===== config.mk =====
export PLATFORM = ihp-sg13g2
export DESIGN_NAME = spi_cmd_sequencer
export DESIGN_NICKNAME = d
export VERILOG_FILES = /design/src/rtl/spi_cmd_sequencer_pkg.sv /design/src/rtl/spi_cmd_sequencer_edge.sv /design/src/rtl/spi_cmd_sequencer.sv
export SDC_FILE = /design/constraint.sdc
export NUM_CORES = 1
export LEC_CHECK = 0
export ABC_AREA = 0
export BUFFER_PORTS_ARGS = -buffer_cell sg13g2_buf_2
export CAP_MARGIN = 30
export CORE_UTILIZATION = 57
export DETAILED_ROUTE_END_ITERATION = 8
export PLACE_DENSITY = 0.95
export SKIP_LAST_GASP = 1
export SYNTH_ARGS = -nofsm -noshare
export SYNTH_HDL_FRONTEND = slang
export SYNTH_HIERARCHICAL = 1
export SYNTH_SLANG_ARGS = --single-unit
export TNS_END_PERCENT = 30

===== constraint.sdc =====
create_clock -name clk -period 3.6 [get_ports clk]
set_input_delay 1.08 -clock clk [delete_from_list [all_inputs] [get_ports clk]]
set_output_delay 1.08 -clock clk [all_outputs]
set_load 0.01 [all_outputs]

===== src/rtl/spi_cmd_sequencer_pkg.sv =====
//------------------------------------------------------------------------------
// spi_cmd_sequencer_pkg
// Shared opcodes, FSM states, header field positions and flag indices.
// Rev 1.0
//------------------------------------------------------------------------------
`default_nettype none

package spi_cmd_sequencer_pkg;

   localparam logic [7:0] OP_NOP    = 8'h00;
   localparam logic [7:0] OP_WRITE  = 8'h01;
   localparam logic [7:0] OP_READ   = 8'h02;
   localparam logic [7:0] OP_STATUS = 8'h03;

   localparam logic [7:0] MAGIC_DEFAULT = 8'h5A;

   localparam int HDR_OPC_LSB  = 56;
   localparam int HDR_ADDR_LSB = 48;
   localparam int HDR_CNT_LSB  = 40;

   localparam int FLG_OVERRUN = 3;
   localparam int FLG_BAD_OP  = 2;
   localparam int FLG_ABORT   = 1;

   typedef enum logic [2:0] {
      S_IDLE       = 3'd0,
      S_WR_DATA    = 3'd1,
      S_WR_REQ     = 3'd2,
      S_RD_REQ     = 3'd3,
      S_RD_WAIT    = 3'd4,
      S_ERROR      = 3'd5,
      S_ABORT_WAIT = 3'd6
   } state_t;

endpackage

`default_nettype wire


===== src/rtl/spi_cmd_sequencer_edge.sv =====
//------------------------------------------------------------------------------
// spi_cmd_sequencer_edge
// Rising-edge detector: one registered copy, single-cycle pulse per edge.
// Rev 1.0
//------------------------------------------------------------------------------
`default_nettype none

module spi_cmd_sequencer_edge (
   input  logic clk,
   input  logic resetn,
   input  logic sig_in,
   output logic rise
);

   logic r_prev;

   always_ff @(posedge clk) begin
      if (!resetn) r_prev <= 1'b0;
      else         r_prev <= sig_in;
   end

   assign rise = sig_in & ~r_prev;

endmodule

`default_nettype wire


===== src/rtl/spi_cmd_sequencer.sv =====
//------------------------------------------------------------------------------
// spi_cmd_sequencer
// Decodes SPI command headers and sequences register reads/writes via req/ack.
// Rev 1.0
//------------------------------------------------------------------------------
`default_nettype none

module spi_cmd_sequencer
   import spi_cmd_sequencer_pkg::*;
#(
   parameter int         WORD_BITS = 64,
   parameter int         ADDR_BITS = 8,
   parameter logic [7:0] MAGIC     = MAGIC_DEFAULT
) (
   input  logic                 clk,
   input  logic                 resetn,
   input  logic                 cs_n,
   input  logic                 word_valid,
   input  logic [WORD_BITS-1:0] word_in,
   output logic [WORD_BITS-1:0] word_out,
   output logic                 reg_req,
   output logic                 reg_we,
   output logic [ADDR_BITS-1:0] reg_addr,
   output logic [WORD_BITS-1:0] reg_wdata,
   input  logic                 reg_ack,
   input  logic [WORD_BITS-1:0] reg_rdata,
   output logic                 busy,
   output logic [3:0]           flags
);

   state_t               r_state, w_state_nx;
   logic [ADDR_BITS-1:0] r_addr, w_addr_nx;
   logic [7:0]           r_count, w_count_nx;
   logic [WORD_BITS-1:0] r_wdata, w_wdata_nx;
   logic [WORD_BITS-1:0] r_word_out, w_word_out_nx;
   logic                 r_we, w_we_nx;
   logic                 r_req, w_req_nx;
   logic [3:0]           r_flags, w_flags_nx;
   logic [7:0]           r_last_op, w_last_op_nx;
   logic                 w_load_status;
   logic                 w_word_rise, w_cs_rise, w_ev, w_cs_abort;
   logic [7:0]           w_opcode, w_hdr_cnt;

   spi_cmd_sequencer_edge u_word_edge (
      .clk    (clk),
      .resetn (resetn),
      .sig_in (word_valid),
      .rise   (w_word_rise)
   );

   spi_cmd_sequencer_edge u_cs_edge (
      .clk    (clk),
      .resetn (resetn),
      .sig_in (cs_n),
      .rise   (w_cs_rise)
   );

   function automatic logic [WORD_BITS-1:0] status_word(input logic [7:0] op,
                                                        input logic [3:0] flg);
      status_word = {MAGIC, op, 4'b0000, flg, {(WORD_BITS-24){1'b0}}};
   endfunction

   assign w_ev       = w_word_rise & ~cs_n;
   assign w_opcode   = word_in[HDR_OPC_LSB +: 8];
   assign w_hdr_cnt  = word_in[HDR_CNT_LSB +: 8];
   // ABORT_WAIT is already unwinding an abort, so a second edge there is moot.
   assign w_cs_abort = w_cs_rise && (r_state != S_IDLE) && (r_state != S_ABORT_WAIT);

   always_ff @(posedge clk) begin
      if (!resetn) begin
         r_state    <= S_IDLE;
         r_addr     <= '0;
         r_count    <= '0;
         r_wdata    <= '0;
         r_we       <= 1'b0;
         r_req      <= 1'b0;
         r_flags    <= '0;
         r_last_op  <= '0;
         r_word_out <= status_word(8'h00, 4'b0000);
      end else begin
         r_state    <= w_state_nx;
         r_addr     <= w_addr_nx;
         r_count    <= w_count_nx;
         r_wdata    <= w_wdata_nx;
         r_we       <= w_we_nx;
         r_req      <= w_req_nx;
         r_flags    <= w_flags_nx;
         r_last_op  <= w_last_op_nx;
         r_word_out <= w_word_out_nx;
      end
   end

   always_comb begin
      w_state_nx    = r_state;
      w_addr_nx     = r_addr;
      w_count_nx    = r_count;
      w_wdata_nx    = r_wdata;
      w_we_nx       = r_we;
      w_req_nx      = r_req;
      w_flags_nx    = r_flags;
      w_last_op_nx  = r_last_op;
      w_word_out_nx = r_word_out;
      w_load_status = 1'b0;

      if (w_cs_abort) begin
         w_flags_nx[FLG_ABORT] = 1'b1;
         w_load_status         = 1'b1;
         // A request in flight is never withdrawn; an ack this cycle completes it.
         if (r_req && !reg_ack) begin
            w_state_nx = S_ABORT_WAIT;
         end else begin
            w_state_nx = S_IDLE;
            w_req_nx   = 1'b0;
         end
      end else begin
         case (r_state)
            S_IDLE: begin
               if (w_ev) begin
                  w_last_op_nx = w_opcode;
                  case (w_opcode)
                     OP_NOP: w_load_status = 1'b1;
                     OP_STATUS: begin
                        w_word_out_nx = status_word(w_opcode, r_flags);
                        w_flags_nx    = '0;
                     end
                     OP_WRITE: begin
                        w_addr_nx  = word_in[HDR_ADDR_LSB +: ADDR_BITS];
                        w_count_nx = (w_hdr_cnt == 8'd0) ? 8'd1 : w_hdr_cnt;
                        w_state_nx = S_WR_DATA;
                     end
                     OP_READ: begin
                        w_addr_nx  = word_in[HDR_ADDR_LSB +: ADDR_BITS];
                        w_count_nx = (w_hdr_cnt == 8'd0) ? 8'd1 : w_hdr_cnt;
                        w_we_nx    = 1'b0;
                        w_req_nx   = 1'b1;
                        w_state_nx = S_RD_REQ;
                     end
                     default: begin
                        w_flags_nx[FLG_BAD_OP] = 1'b1;
                        w_load_status          = 1'b1;
                        w_state_nx             = S_ERROR;
                     end
                  endcase
               end
            end
            S_WR_DATA: begin
               if (w_ev) begin
                  w_wdata_nx = word_in;
                  w_we_nx    = 1'b1;
                  w_req_nx   = 1'b1;
                  w_state_nx = S_WR_REQ;
               end
            end
            S_WR_REQ: begin
               if (reg_ack) begin
                  w_req_nx   = 1'b0;
                  w_addr_nx  = r_addr + 1'b1;
                  w_count_nx = r_count - 8'd1;
                  w_state_nx = (r_count == 8'd1) ? S_IDLE : S_WR_DATA;
               end
            end
            S_RD_REQ: begin
               if (w_ev) w_flags_nx[FLG_OVERRUN] = 1'b1;
               if (reg_ack) begin
                  w_word_out_nx = reg_rdata;
                  w_req_nx      = 1'b0;
                  w_addr_nx     = r_addr + 1'b1;
                  w_count_nx    = r_count - 8'd1;
                  w_state_nx    = (r_count == 8'd1) ? S_IDLE : S_RD_WAIT;
               end
            end
            S_RD_WAIT: begin
               if (w_ev) begin
                  w_req_nx   = 1'b1;
                  w_state_nx = S_RD_REQ;
               end
            end
            S_ABORT_WAIT: begin
               if (reg_ack) begin
                  w_req_nx   = 1'b0;
                  w_state_nx = S_IDLE;
               end
            end
            default: ;
         endcase
      end

      if (w_load_status) w_word_out_nx = status_word(w_last_op_nx, w_flags_nx);
   end

   assign word_out  = r_word_out;
   assign reg_req   = r_req;
   assign reg_we    = r_we;
   assign reg_addr  = r_addr;
   assign reg_wdata = r_wdata;
   assign busy      = (r_state != S_IDLE);
   assign flags     = r_flags;

endmodule

`default_nettype wire

==> results of run 1 <==
[path summary, 6_finish.rpt]
path	from	endpoint
worst max-delay path	word_in[63]	word_out[63]
worst min register to register	r_last_op[0]	r_last_op[0]
worst min-delay path	r_last_op[0]	r_last_op[0]
worst max register to register	r_state[2]	word_out[10]
[cell usage after synthesis, types with 11 or more instances]
library cell       n
sg13g2_a21oi_1    95
sg13g2_a221oi_1   13
sg13g2_and2_1     77
sg13g2_buf_1      60
sg13g2_buf_2      13
sg13g2_dfrbpq_1  163
sg13g2_inv_1      17
sg13g2_mux2_1     66
sg13g2_nand2_1    34
sg13g2_nand2b_1   14
sg13g2_nand3_1    14
sg13g2_nand3b_1   11
sg13g2_nand4_1    54
sg13g2_nor2_1     24
sg13g2_nor3_1     18
sg13g2_o21ai_1   105
[cells in the final DEF (no fill, tap or decap), types with 2 or more instances in the layout]
master / Yosys / final
sg13g2_a21o_1: 6 / 6
sg13g2_a21oi_1: 95 / 95
sg13g2_a221oi_1: 13 / 13
sg13g2_a22oi_1: 9 / 9
sg13g2_and2_1: 77 / 77
sg13g2_and3_1: 4 / 4
sg13g2_and4_2: 2 / 2
sg13g2_buf_1: 60 / 107
sg13g2_buf_16: 1 / 16
sg13g2_buf_2: 13 / 278
sg13g2_buf_8: 7 / 33
sg13g2_dfrbpq_1: 163 / 163
sg13g2_inv_1: 17 / 20
sg13g2_mux2_1: 66 / 66
sg13g2_nand2_1: 34 / 34
sg13g2_nand2b_1: 14 / 14
sg13g2_nand3_1: 14 / 14
sg13g2_nand3b_1: 11 / 11
sg13g2_nand4_1: 54 / 54
sg13g2_nor2_1: 24 / 24
sg13g2_nor2b_1: 5 / 5
sg13g2_nor2b_2: 4 / 4
sg13g2_nor3_1: 18 / 18
sg13g2_nor4_1: 7 / 7
sg13g2_o21ai_1: 105 / 105
sg13g2_or2_1: 4 / 4
sg13g2_or4_2: 10 / 10
sg13g2_tiehi: 3 / 163
sg13g2_xor2_1: 2 / 2
[state kept, by name, indices dropped and copies added, names as in the netlist]
signal              flops
reg_wdata              64
r_count                 8
reg_addr                8
r_last_op               8
word_out               64
u_word_edge/r_prev      1
u_cs_edge/r_prev        1
flags                   4
reg_we                  1
reg_req                 1
r_state                 3
[power breakdown]
group          internal [W]  total [W]  switching (W)
Sequential          0.00262    0.00267      0.0000572
Combinational      0.000439    0.00117       0.000736
Clock               0.00132    0.00192       0.000605
[kinds of logic after synthesis]
kind of cell	count (synthesis)	share of synthesized area (%)
xor+xnor	3	0.286
compound gates	229	14.4
flops	163	52.4
other cells	3	0.143
simple gates	289	18.5
mux	67	7.99
buf+inv	106	6.31
[final cells by class]
class / count / area (sq um)
clock buffers: 49 / 1500
clock inverters: 3 / 16.3
fillers: 1032 / 5540
inverters: 19 / 111
multi-input cells: 588 / 6270
flip-flops and latches: 163 / 7990
tie cells: 163 / 1180
repair buffers: 385 / 3300
[critical path: stages]
cell	delay (ns)
sg13g2_buf_2	0.08
sg13g2_nor4_2	0.26
sg13g2_buf_1	0.18
sg13g2_nand3_1	0.16
sg13g2_o21ai_1	0.45
sg13g2_buf_2	0.22
sg13g2_buf_1	0.18
sg13g2_nand4_1	0.20
sg13g2_a21oi_1	0.13
[routing by layer]
layer   wire length [um]  vias up  share of wire, %  GRT usage [%]
Metal1                 -     4058                 -              -
Metal2             21400     3813                54           35.4
Metal3             15400      430                39           18.2
Metal4              2580        2               6.5          0.696
Metal5                11        -             0.028              0
[through the flow]
| stage | instance area, sq um | std cells | worst slack [ns] |
|---|---|---|---|
| 4_1_cts | 20400 | 1370 | 0.992 |
| 3_5_place_dp | 18800 | 1318 | 0.658 |
| 5_1_grt | 20400 | 1370 | 0.738 |
| 2_1_floorplan | 16400 | 1020 | 1.38 |
| 6_report | 20400 | 1370 | 0.901 |
| 3_3_place_gp | 18800 | 1318 | 0.793 |
==> reports/qor.txt, run 1 <==
==================================================================================
Maximum frequency from static timing analysis                              370 MHz
Nets                                                                         1,502
Worst Clk Skew                                                          0.00931 ns
Sequential cell area fraction in the yosys report                            52.4%
Final Setup Violations                                                           0
Antenna violations before repair                                                 0
Area of the core                                                      25,900 sq um
Well-tap cell count                                                              0
Cell area after synthesis                                             15,200 sq um
Final Slew Violations                                                            0
Setup tns final                                                               0 ns
Hold crit path type                                                   register to register
Worst-path fanout max                                                            8
Period Utilization, post-route                                               75.0%
Largest net degree at the start of global routing                               17
Later-pin clock latency in the skew report                                 0.38 ns
Number of port buffers                                                         275
Chip height                                                                 199 um
Maximum number of buffers from clock root to sink                                3
Share of final-layout standard cells stronger than drive strength 1          25.7%
# rows                                                                          42
VDD IR-drop max                                                            3.14 mV
Number of nets still failing antenna checks after routing                        0
TritonCTS clock tree                                                         built
HPWL after detailed placement                                            30,300 um
Outcome                                                               complete, but fails checks
Router iterations before antenna repair                                          5
Antenna diode instance count                                                     0
Setup repair after global routing missed its margin                             no
Leak Pwr                                                                    504 nW
Via count of the first global-routing pass                                   8,199
Wire length of the first global-routing pass                             59,200 um
Failing checks                                                        fanout limit
Boundary Pins                                                                  276
Power density relative to cell area                                    283 nW/um^2
Data arrival time of the critical path                                     2.94 ns
Max-capacitance violation count                                                  0
Number of storage elements in the synthesis netlist                            163
Via count normalized by instance count                                        6.06
Setup crit start kind                                                   input port
Last weighted congestion value of the routability-driven placer              0.558
Post-Syn Instances                                                             860
Clk pin slew, worst setup/hold paths                                       0.03 ns
Worst-case register-to-register setup slack                                1.28 ns
Worst-case hold slack                                                     0.305 ns
Overall track demand over capacity in global routing                         13.1%
Critical path class                                                   input port to register
Post-CTS resize count                                                            0
Actual transition at the worst max-transition pin                         0.505 ns
Count of warnings emitted by yosys                                               5
Hold Violations, Final                                                           0
Initial Util                                                                 58.8%
Average footprint of a synthesized cell                                 17.7 sq um
Average detailed-routed wire length per instance                           28.8 um
Width of the die                                                            199 um
Sort of element at the end of the critical path                           register
Share of the synthesized area in the top cell type                           52.4%
Sink Count                                                                     163
Core occupancy in the finished layout                                        78.6%
Time the final worst path needs with I/O delays and setup                  2.70 ns
Cts hold-fix bufs                                                                0
Detailed-route DRC error count                                                   0
Biggest area consumer among synthesized cells                         sg13g2_dfrbpq_1
H-tree Lvls                                                                      5
CTS buffer count                                                                49
Total design power                                                       0.00577 W
Total routed wirelength                                                  39,400 um
Floorplan die area                                                    39,400 sq um
Required time reported for the critical path endpoint                      3.84 ns
Max-slew headroom at the worst pin                                           79.9%
Min-Delay Path Depth                                                             2
Pins over their fanout limit                                                     1
Number of cells on the worst reg-to-reg path                                    10
Biggest area contributors in the synthesized netlist                  sg13g2_dfrbpq_1 (52%), sg13g2_mux2_1 (7.9%), sg13g2_o21ai_1 (6.3%), sg13g2_a21oi_1 (5.7%), sg13g2_and2_1 (4.6%)
Root Driver                                                           sg13g2_buf_8
Most common flop cell mapped by yosys                                 sg13g2_dfrbpq_1
Residual overflow from global routing                                            0
DRC violation total after the first TritonRoute iteration                      659
Number of distinct library cells after synthesis                                42
Setup bufs post-CTS                                                              0
Via Count                                                                    8,303
Layout Area Growth over Synthesis                                            33.7%
==================================================================================
(Power assumes the default switching activity.)
==> run 2, diff against run 1 <==
--- a/config.mk
+++ b/config.mk
@@ -8,9 +8,9 @@
 export ABC_AREA = 0
 export BUFFER_PORTS_ARGS = -buffer_cell sg13g2_buf_2
 export CAP_MARGIN = 30
-export CORE_UTILIZATION = 57
+export CORE_UTILIZATION = 53
 export DETAILED_ROUTE_END_ITERATION = 8
-export PLACE_DENSITY = 0.95
+export PLACE_DENSITY = 0.92
 export SKIP_LAST_GASP = 1
 export SYNTH_ARGS = -nofsm -noshare
 export SYNTH_HDL_FRONTEND = slang
==> constraint.sdc (replaced) <==
create_clock -name clk -period 2.8 [get_ports clk]
set_input_delay 0.84 -clock clk [delete_from_list [all_inputs] [get_ports clk]]
set_output_delay 0.84 -clock clk [all_outputs]
set_load 0.01 [all_outputs]
==> reports/qor.txt, run 2 (same netlist as run 1, synthesis figures left out) <==
==================================================================================
Outcome                                                               complete, but fails checks
Failing checks                                                        fanout limit
Residual overflow from global routing                                            0
Reported net switching power                                             0.00175 W
Wire length on Metal2                                                    20,000 um
Number of cells on the worst reg-to-reg path                                     9
Nets                                                                         1,505
Antenna violations before repair                                                 0
Setup bufs post-CTS                                                              0
Router iterations before antenna repair                                          4
Post-CTS resize count                                                            0
Origin of the worst setup path                                         word_in[63]
Number of port buffers                                                         275
Total Metal4 wirelength after detailed routing                             1610 um
Maximum number of buffers from clock root to sink                                3
Initial Util                                                                 54.2%
Final Setup Violations                                                           0
Clk pin slew, worst setup/hold paths                                       0.03 ns
Total design power                                                       0.00738 W
Boundary Pins                                                                  276
Internal portion of total power                                          0.00563 W
HPWL after detailed placement                                            29,800 um
Area of all placed cells without fillers                              20,400 sq um
Part of the total power dissipated in combinational logic                    20.1%
Area of the core                                                      28,100 sq um
Worst-path fanout max                                                            8
Final Slew Violations                                                            0
Most common cell after layout, fill and taps aside                    sg13g2_buf_2
Worst-case register-to-register setup slack                                0.74 ns
Share of final-layout standard cells stronger than drive strength 1          26.0%
Sort of element at the end of the critical path                           register
Metal3 wire length                                                       15,600 um
TritonCTS clock tree                                                         built
Last weighted congestion value of the routability-driven placer              0.553
Proportion of power drawn by flip-flops and latches                          46.6%
Via Count                                                                    7,912
Worst Clk Skew                                                          0.00589 ns
Data arrival time of the critical path                                     2.37 ns
Root Driver                                                           sg13g2_buf_8
Required time reported for the critical path endpoint                      3.03 ns
Sink Count                                                                     163
Setup repair after global routing missed its margin                             no
Power density relative to cell area                                    362 nW/um^2
Filler Cells Inserted                                                        1,260
Max-slew headroom at the worst pin                                           77.4%
FF-to-FF End                                                          word_out[63]
Layout Area Growth over Synthesis                                            33.9%
Wire length of the first global-routing pass                             56,400 um
Well-tap cell count                                                              0
Destination of the critical timing path                                reg_addr[7]
Time the final worst path needs with I/O delays and setup                  2.15 ns
Highest-count cells in the layout ignoring fill and taps              sg13g2_buf_2 (283), sg13g2_dfrbpq_1 (163), sg13g2_tiehi (163)
Antenna diode instance count                                                     0
Period Utilization, post-route                                               76.6%
Proportion of power drawn by the clock network                               33.3%
Cts hold-fix bufs                                                                0
Leak Pwr                                                                    626 nW
Critical path class                                                   input port to register
Later-pin clock latency in the skew report                                 0.37 ns
Fraction of power spent switching nets                                       23.8%
Overall track demand over capacity in global routing                         11.6%
CTS buffer count                                                                49
VDD IR-drop max                                                            8.62 mV
Number of nets still failing antenna checks after routing                        0
Detailed-route DRC error count                                                   0
Setup tns final                                                               0 ns
Pins over their fanout limit                                                     1
Maximum frequency from static timing analysis                              466 MHz
Placed Instance Area                                                  18,900 sq um
H-tree Lvls                                                                      5
Largest net degree at the start of global routing                               17
Worst-case hold slack                                                     0.303 ns
Chip height                                                                 205 um
Width of the die                                                            205 um
Highest signal layer in the routed design                                   Metal5
Via count of the first global-routing pass                                   7,972
Setup crit start kind                                                   input port
Via count normalized by instance count                                        5.76
Hold Violations, Final                                                           0
Floorplan die area                                                    41,800 sq um
Actual transition at the worst max-transition pin                         0.566 ns
Average detailed-routed wire length per instance                           27.1 um
Hold crit path type                                                   register to register
# rows                                                                          44
Total routed wirelength                                                  37,200 um
DRC violation total after the first TritonRoute iteration                      575
R2r startpoint                                                          r_state[2]
Max-capacitance violation count                                                  0
==================================================================================
run 2: changes by cell type in the layout (fill, tap and decap cells not counted), sizes merged:
cell	delta
buf	+3
run 2: area by class of cell:
class                      count  area (sq um)  area share, %
clock buffer                  49          1500           7.37
tie                          163          1180           5.80
timing repair buffer         388          3330           16.3
multi-input combinational    588          6270           30.7
clock inverter                 3          16.3         0.0800
sequential                   163          7990           39.1
inverter                      19           111          0.543
run 2: worst min path at each step:
stage	slack (ns)	endpoint	startpoint	cells after the start
finish	0.30	flags[0]	flags[0]	2
CTS	0.30	word_out[38]	word_out[38]	2
global placement	0.28	flags[0]	flags[0]	2
floorplan	0.28	r_last_op[2]	r_last_op[2]	2
global route	0.31	word_out[17]	word_out[17]	2
detailed placement	0.29	word_out[38]	word_out[38]	2
run 2: power groups by stage:
stage	logic (W)	registers (W)	clock network [W]
after floorplan	0.00108	0.00346	0
after global placement	0.00141	0.00346	0
after CTS	0.00145	0.00344	0.00247
after detailed placement	0.00144	0.00346	0
after global routing	0.00162	0.00345	0.00258
final	0.00148	0.00344	0.00246
run 2: through the flow:
stage	instances	setup WS [ns]	utilization [%]
final	1373	0.655	72.6
after global placement	1321	0.445	67.2
after detailed placement	1321	0.347	67.2
after floorplan	1020	0.815	-
after CTS	1373	0.683	72.6
after global routing	1373	0.586	72.6
run 2: layer usage:
| layer | up-vias | GRT usage (%) |
|---|---|---|
| Metal1 | 4053 | - |
| Metal4 | 2 | 0.160 |
| Metal2 | 3570 | 30.6 |
| Metal5 | - | 0 |
| Metal3 | 287 | 17.3 |
run 2: worst max-delay path, cell delays in order:
cell and delay (ns):
sg13g2_buf_2 0.08, sg13g2_nor4_2 0.33, sg13g2_nand4_1 0.19, sg13g2_a221oi_1 0.50
sg13g2_buf_1 0.20, sg13g2_nand2b_1 0.07, sg13g2_a221oi_1 0.15
==> run 3, diff against run 2 <==
--- a/config.mk
+++ b/config.mk
@@ -5,7 +5,7 @@
 export SDC_FILE = /design/constraint.sdc
 export NUM_CORES = 1
 export LEC_CHECK = 0
-export ABC_AREA = 0
+export ABC_AREA = 1
 export BUFFER_PORTS_ARGS = -buffer_cell sg13g2_buf_2
 export CAP_MARGIN = 30
 export CORE_UTILIZATION = 53
==> constraint.sdc (replaced) <==
create_clock -name clk -period 2 [get_ports clk]
set_input_delay 0.6 -clock clk [delete_from_list [all_inputs] [get_ports clk]]
set_output_delay 0.6 -clock clk [all_outputs]
set_load 0.01 [all_outputs]
==> reports/qor.txt, run 3 <==
==================================================================================
Outcome                                                               complete, but fails checks
Failing checks                                                        fanout limit
Mux share of post-synthesis cell area                                           0%
Width of the die                                                            205 um
Critical path class                                                   register to output port
DRC violation total after the first TritonRoute iteration                      518
Most common cell after layout, fill and taps aside                    sg13g2_buf_2
VDD IR-drop max                                                            7.58 mV
Average footprint of a synthesized cell                                 15.8 sq um
Share of final-layout standard cells stronger than drive strength 1          27.8%
Hold crit path type                                                   register to register
Total area of multi-input combinational cells                           5580 sq um
Via count normalized by instance count                                        5.55
Max-capacitance violation count                                                  0
Area of the core                                                      28,200 sq um
H-tree Lvls                                                                      5
# rows                                                                          44
Total routed wirelength                                                  38,100 um
Max-slew headroom at the worst pin                                           88.1%
Well-tap cell count                                                              0
Sink Count                                                                     163
Later-pin clock latency in the skew report                                 0.38 ns
Cell area after synthesis                                             15,300 sq um
Core occupancy in the finished layout                                        72.1%
Biggest area contributors in the synthesized netlist                  sg13g2_dfrbpq_1 (52%), sg13g2_a21oi_1 (9.4%), sg13g2_nor2_1 (5.8%), sg13g2_o21ai_1 (5.8%), sg13g2_nand2_1 (4.0%)
Area fraction in and, or, nand and nor cells after synthesis                 20.3%
Combinational family with the most area after synthesis               simple AND/OR/NAND/NOR gates
Average detailed-routed wire length per instance                           25.6 um
Last weighted congestion value of the routability-driven placer              0.525
Maximum frequency from static timing analysis                              562 MHz
TritonCTS clock tree                                                         built
Boundary Pins                                                                  276
Residual overflow from global routing                                            0
Highest-count cells in the layout ignoring fill and taps              sg13g2_buf_2 (283), sg13g2_dfrbpq_1 (163), sg13g2_tiehi (163)
Most common cell in the netlist                                       sg13g2_dfrbpq_1
Largest net degree at the start of global routing                               17
Via Count                                                                    8,266
Chip height                                                                 205 um
Antenna violations before repair                                                 0
Power density relative to cell area                                    594 nW/um^2
Number of port buffers                                                         275
Floorplan die area                                                    41,900 sq um
Setup crit start kind                                                     register
Root Driver                                                           sg13g2_buf_8
Initial Util                                                                 54.2%
Worst-path fanout max                                                            8
Actual transition at the worst max-transition pin                         0.297 ns
Biggest area consumer among synthesized cells                         sg13g2_dfrbpq_1
Worst-case hold slack                                                     0.285 ns
Detailed-route DRC error count                                                   0
Sequential cell area in the final layout                                7990 sq um
Top cell types by occurrence after synthesis                          sg13g2_dfrbpq_1 (163), sg13g2_a21oi_1 (158), sg13g2_nor2_1 (123)
Origin of the worst setup path                                          r_state[0]
Post-Syn Instances                                                             965
Required time reported for the critical path endpoint                      1.40 ns
Sort of element at the end of the critical path                        output port
Final Setup Violations                                                           0
Sequential cell area fraction in the yosys report                            52.3%
Most common flop cell mapped by yosys                                 sg13g2_dfrbpq_1
CTS buffer count                                                                49
Time the final worst path needs with I/O delays and setup                  1.78 ns
Startpoint of the lowest-slack hold path                              reg_wdata[36]
Worst Clk Skew                                                           0.0159 ns
Number of storage elements in the synthesis netlist                            163
Cts hold-fix bufs                                                                0
Filler Cells Inserted                                                        1,246
Wire length of the first global-routing pass                             58,000 um
Final Slew Violations                                                            0
Number of nets still failing antenna checks after routing                        0
Pins over their fanout limit                                                     1
Post-CTS resize count                                                            0
Clk pin slew, worst setup/hold paths                                       0.03 ns
Share of the synthesized area in compound gates (AO/OA/AOI/OAI)              15.7%
Layout Area Growth over Synthesis                                            33.1%
HPWL after detailed placement                                            29,800 um
Nets                                                                         1,622
Antenna diode instance count                                                     0
Leak Pwr                                                                    642 nW
R2r startpoint                                                          r_state[2]
Xor/xnor cell area share of the yosys netlist                               0.570%
Number of distinct library cells after synthesis                                33
Count of warnings emitted by yosys                                               5
Maximum number of buffers from clock root to sink                                3
Period Utilization, post-route                                               89.0%
Hold Violations, Final                                                           0
Share of the synthesized area in the top cell type                           52.3%
Via count of the first global-routing pass                                   8,205
Router iterations before antenna repair                                          5
Overall track demand over capacity in global routing                         11.9%
Setup bufs post-CTS                                                              0
Setup repair after global routing missed its margin                             no
Data arrival time of the critical path                                     1.18 ns
==================================================================================
==> run 3: cell count changes in the layout (fill, tap and decap cells not counted), sizes merged, moves of 8 or more <==
cell	delta
nor2	+109
inv	+92
and2	-75
mux2	-67
a21oi	+65
nand2	+64
nand4	-52
nor3	+34
nor2b	+22
a221oi	-13
or4	-11
buf	-10
nand3b	-10
o21ai	-8
==> run 3: per-layer routing <==
metal   up-vias  track usage [%]  wire length [um]
Metal1     4156                -                 -
Metal2     3804             31.7             21100
Metal3      304             17.0             15100
Metal4        2            0.700              1890
Metal5        -                0                 7
==> run 3: worst paths after layout <==
check | cells past startpoint | slack (ns) | to
max | 4 | 0.22 | busy
min | 2 | 0.28 | reg_wdata[36]
max reg2reg | 8 | 0.38 | word_out[23]
min reg2reg | 2 | 0.28 | reg_wdata[36]
==> run 3: area by class of cell <==
cell class | instances | area share [%]
timing repair buffer | 378 | 16.7
multi-input combinational | 623 | 27.4
clock inverter | 3 | 0.0803
clock buffer | 49 | 7.40
tie | 163 | 5.82
sequential | 163 | 39.3
inverter | 111 | 3.33
==> run 3: per-stage QoR <==
stage	setup TNS [ns]	worst slack, ns	area [sq um]	power (W)	cells
floorplan	0	0.385	16400	0.00775	1125
global placement	0	0.0273	18800	0.00843	1438
detailed placement	-0.107	-0.0278	18800	0.00858	1438
CTS	0	0.208	20300	0.0121	1490
global route	0	0.153	20300	0.0126	1490
finish	0	0.220	20300	0.0121	1490
==> run 3: critical path, cell delays in order (launching register included) <==
cell,delay [ns]
sg13g2_dfrbpq_1,0.24
sg13g2_nor2_2,0.09
sg13g2_nand2_2,0.16
sg13g2_buf_1,0.20
sg13g2_buf_2,0.13
==> run 3: cells by family (layout without fill, tap and decap cells) <==
family | after synthesis | in the layout
buffers and inverters | 176 | 541
XOR/XNOR | 6 | 6
other | 3 | 163
AO/OA/AOI/OAI | 261 | 261
AND/OR/NAND/NOR | 356 | 356
flip-flops | 163 | 163
==> run 3: power by group <==
group	internal (W)	switching (W)
Combinational	0.00122	0.00185
Clock	0.00237	0.00108
Sequential	0.00530	0.000248
Total	0.00889	0.00318
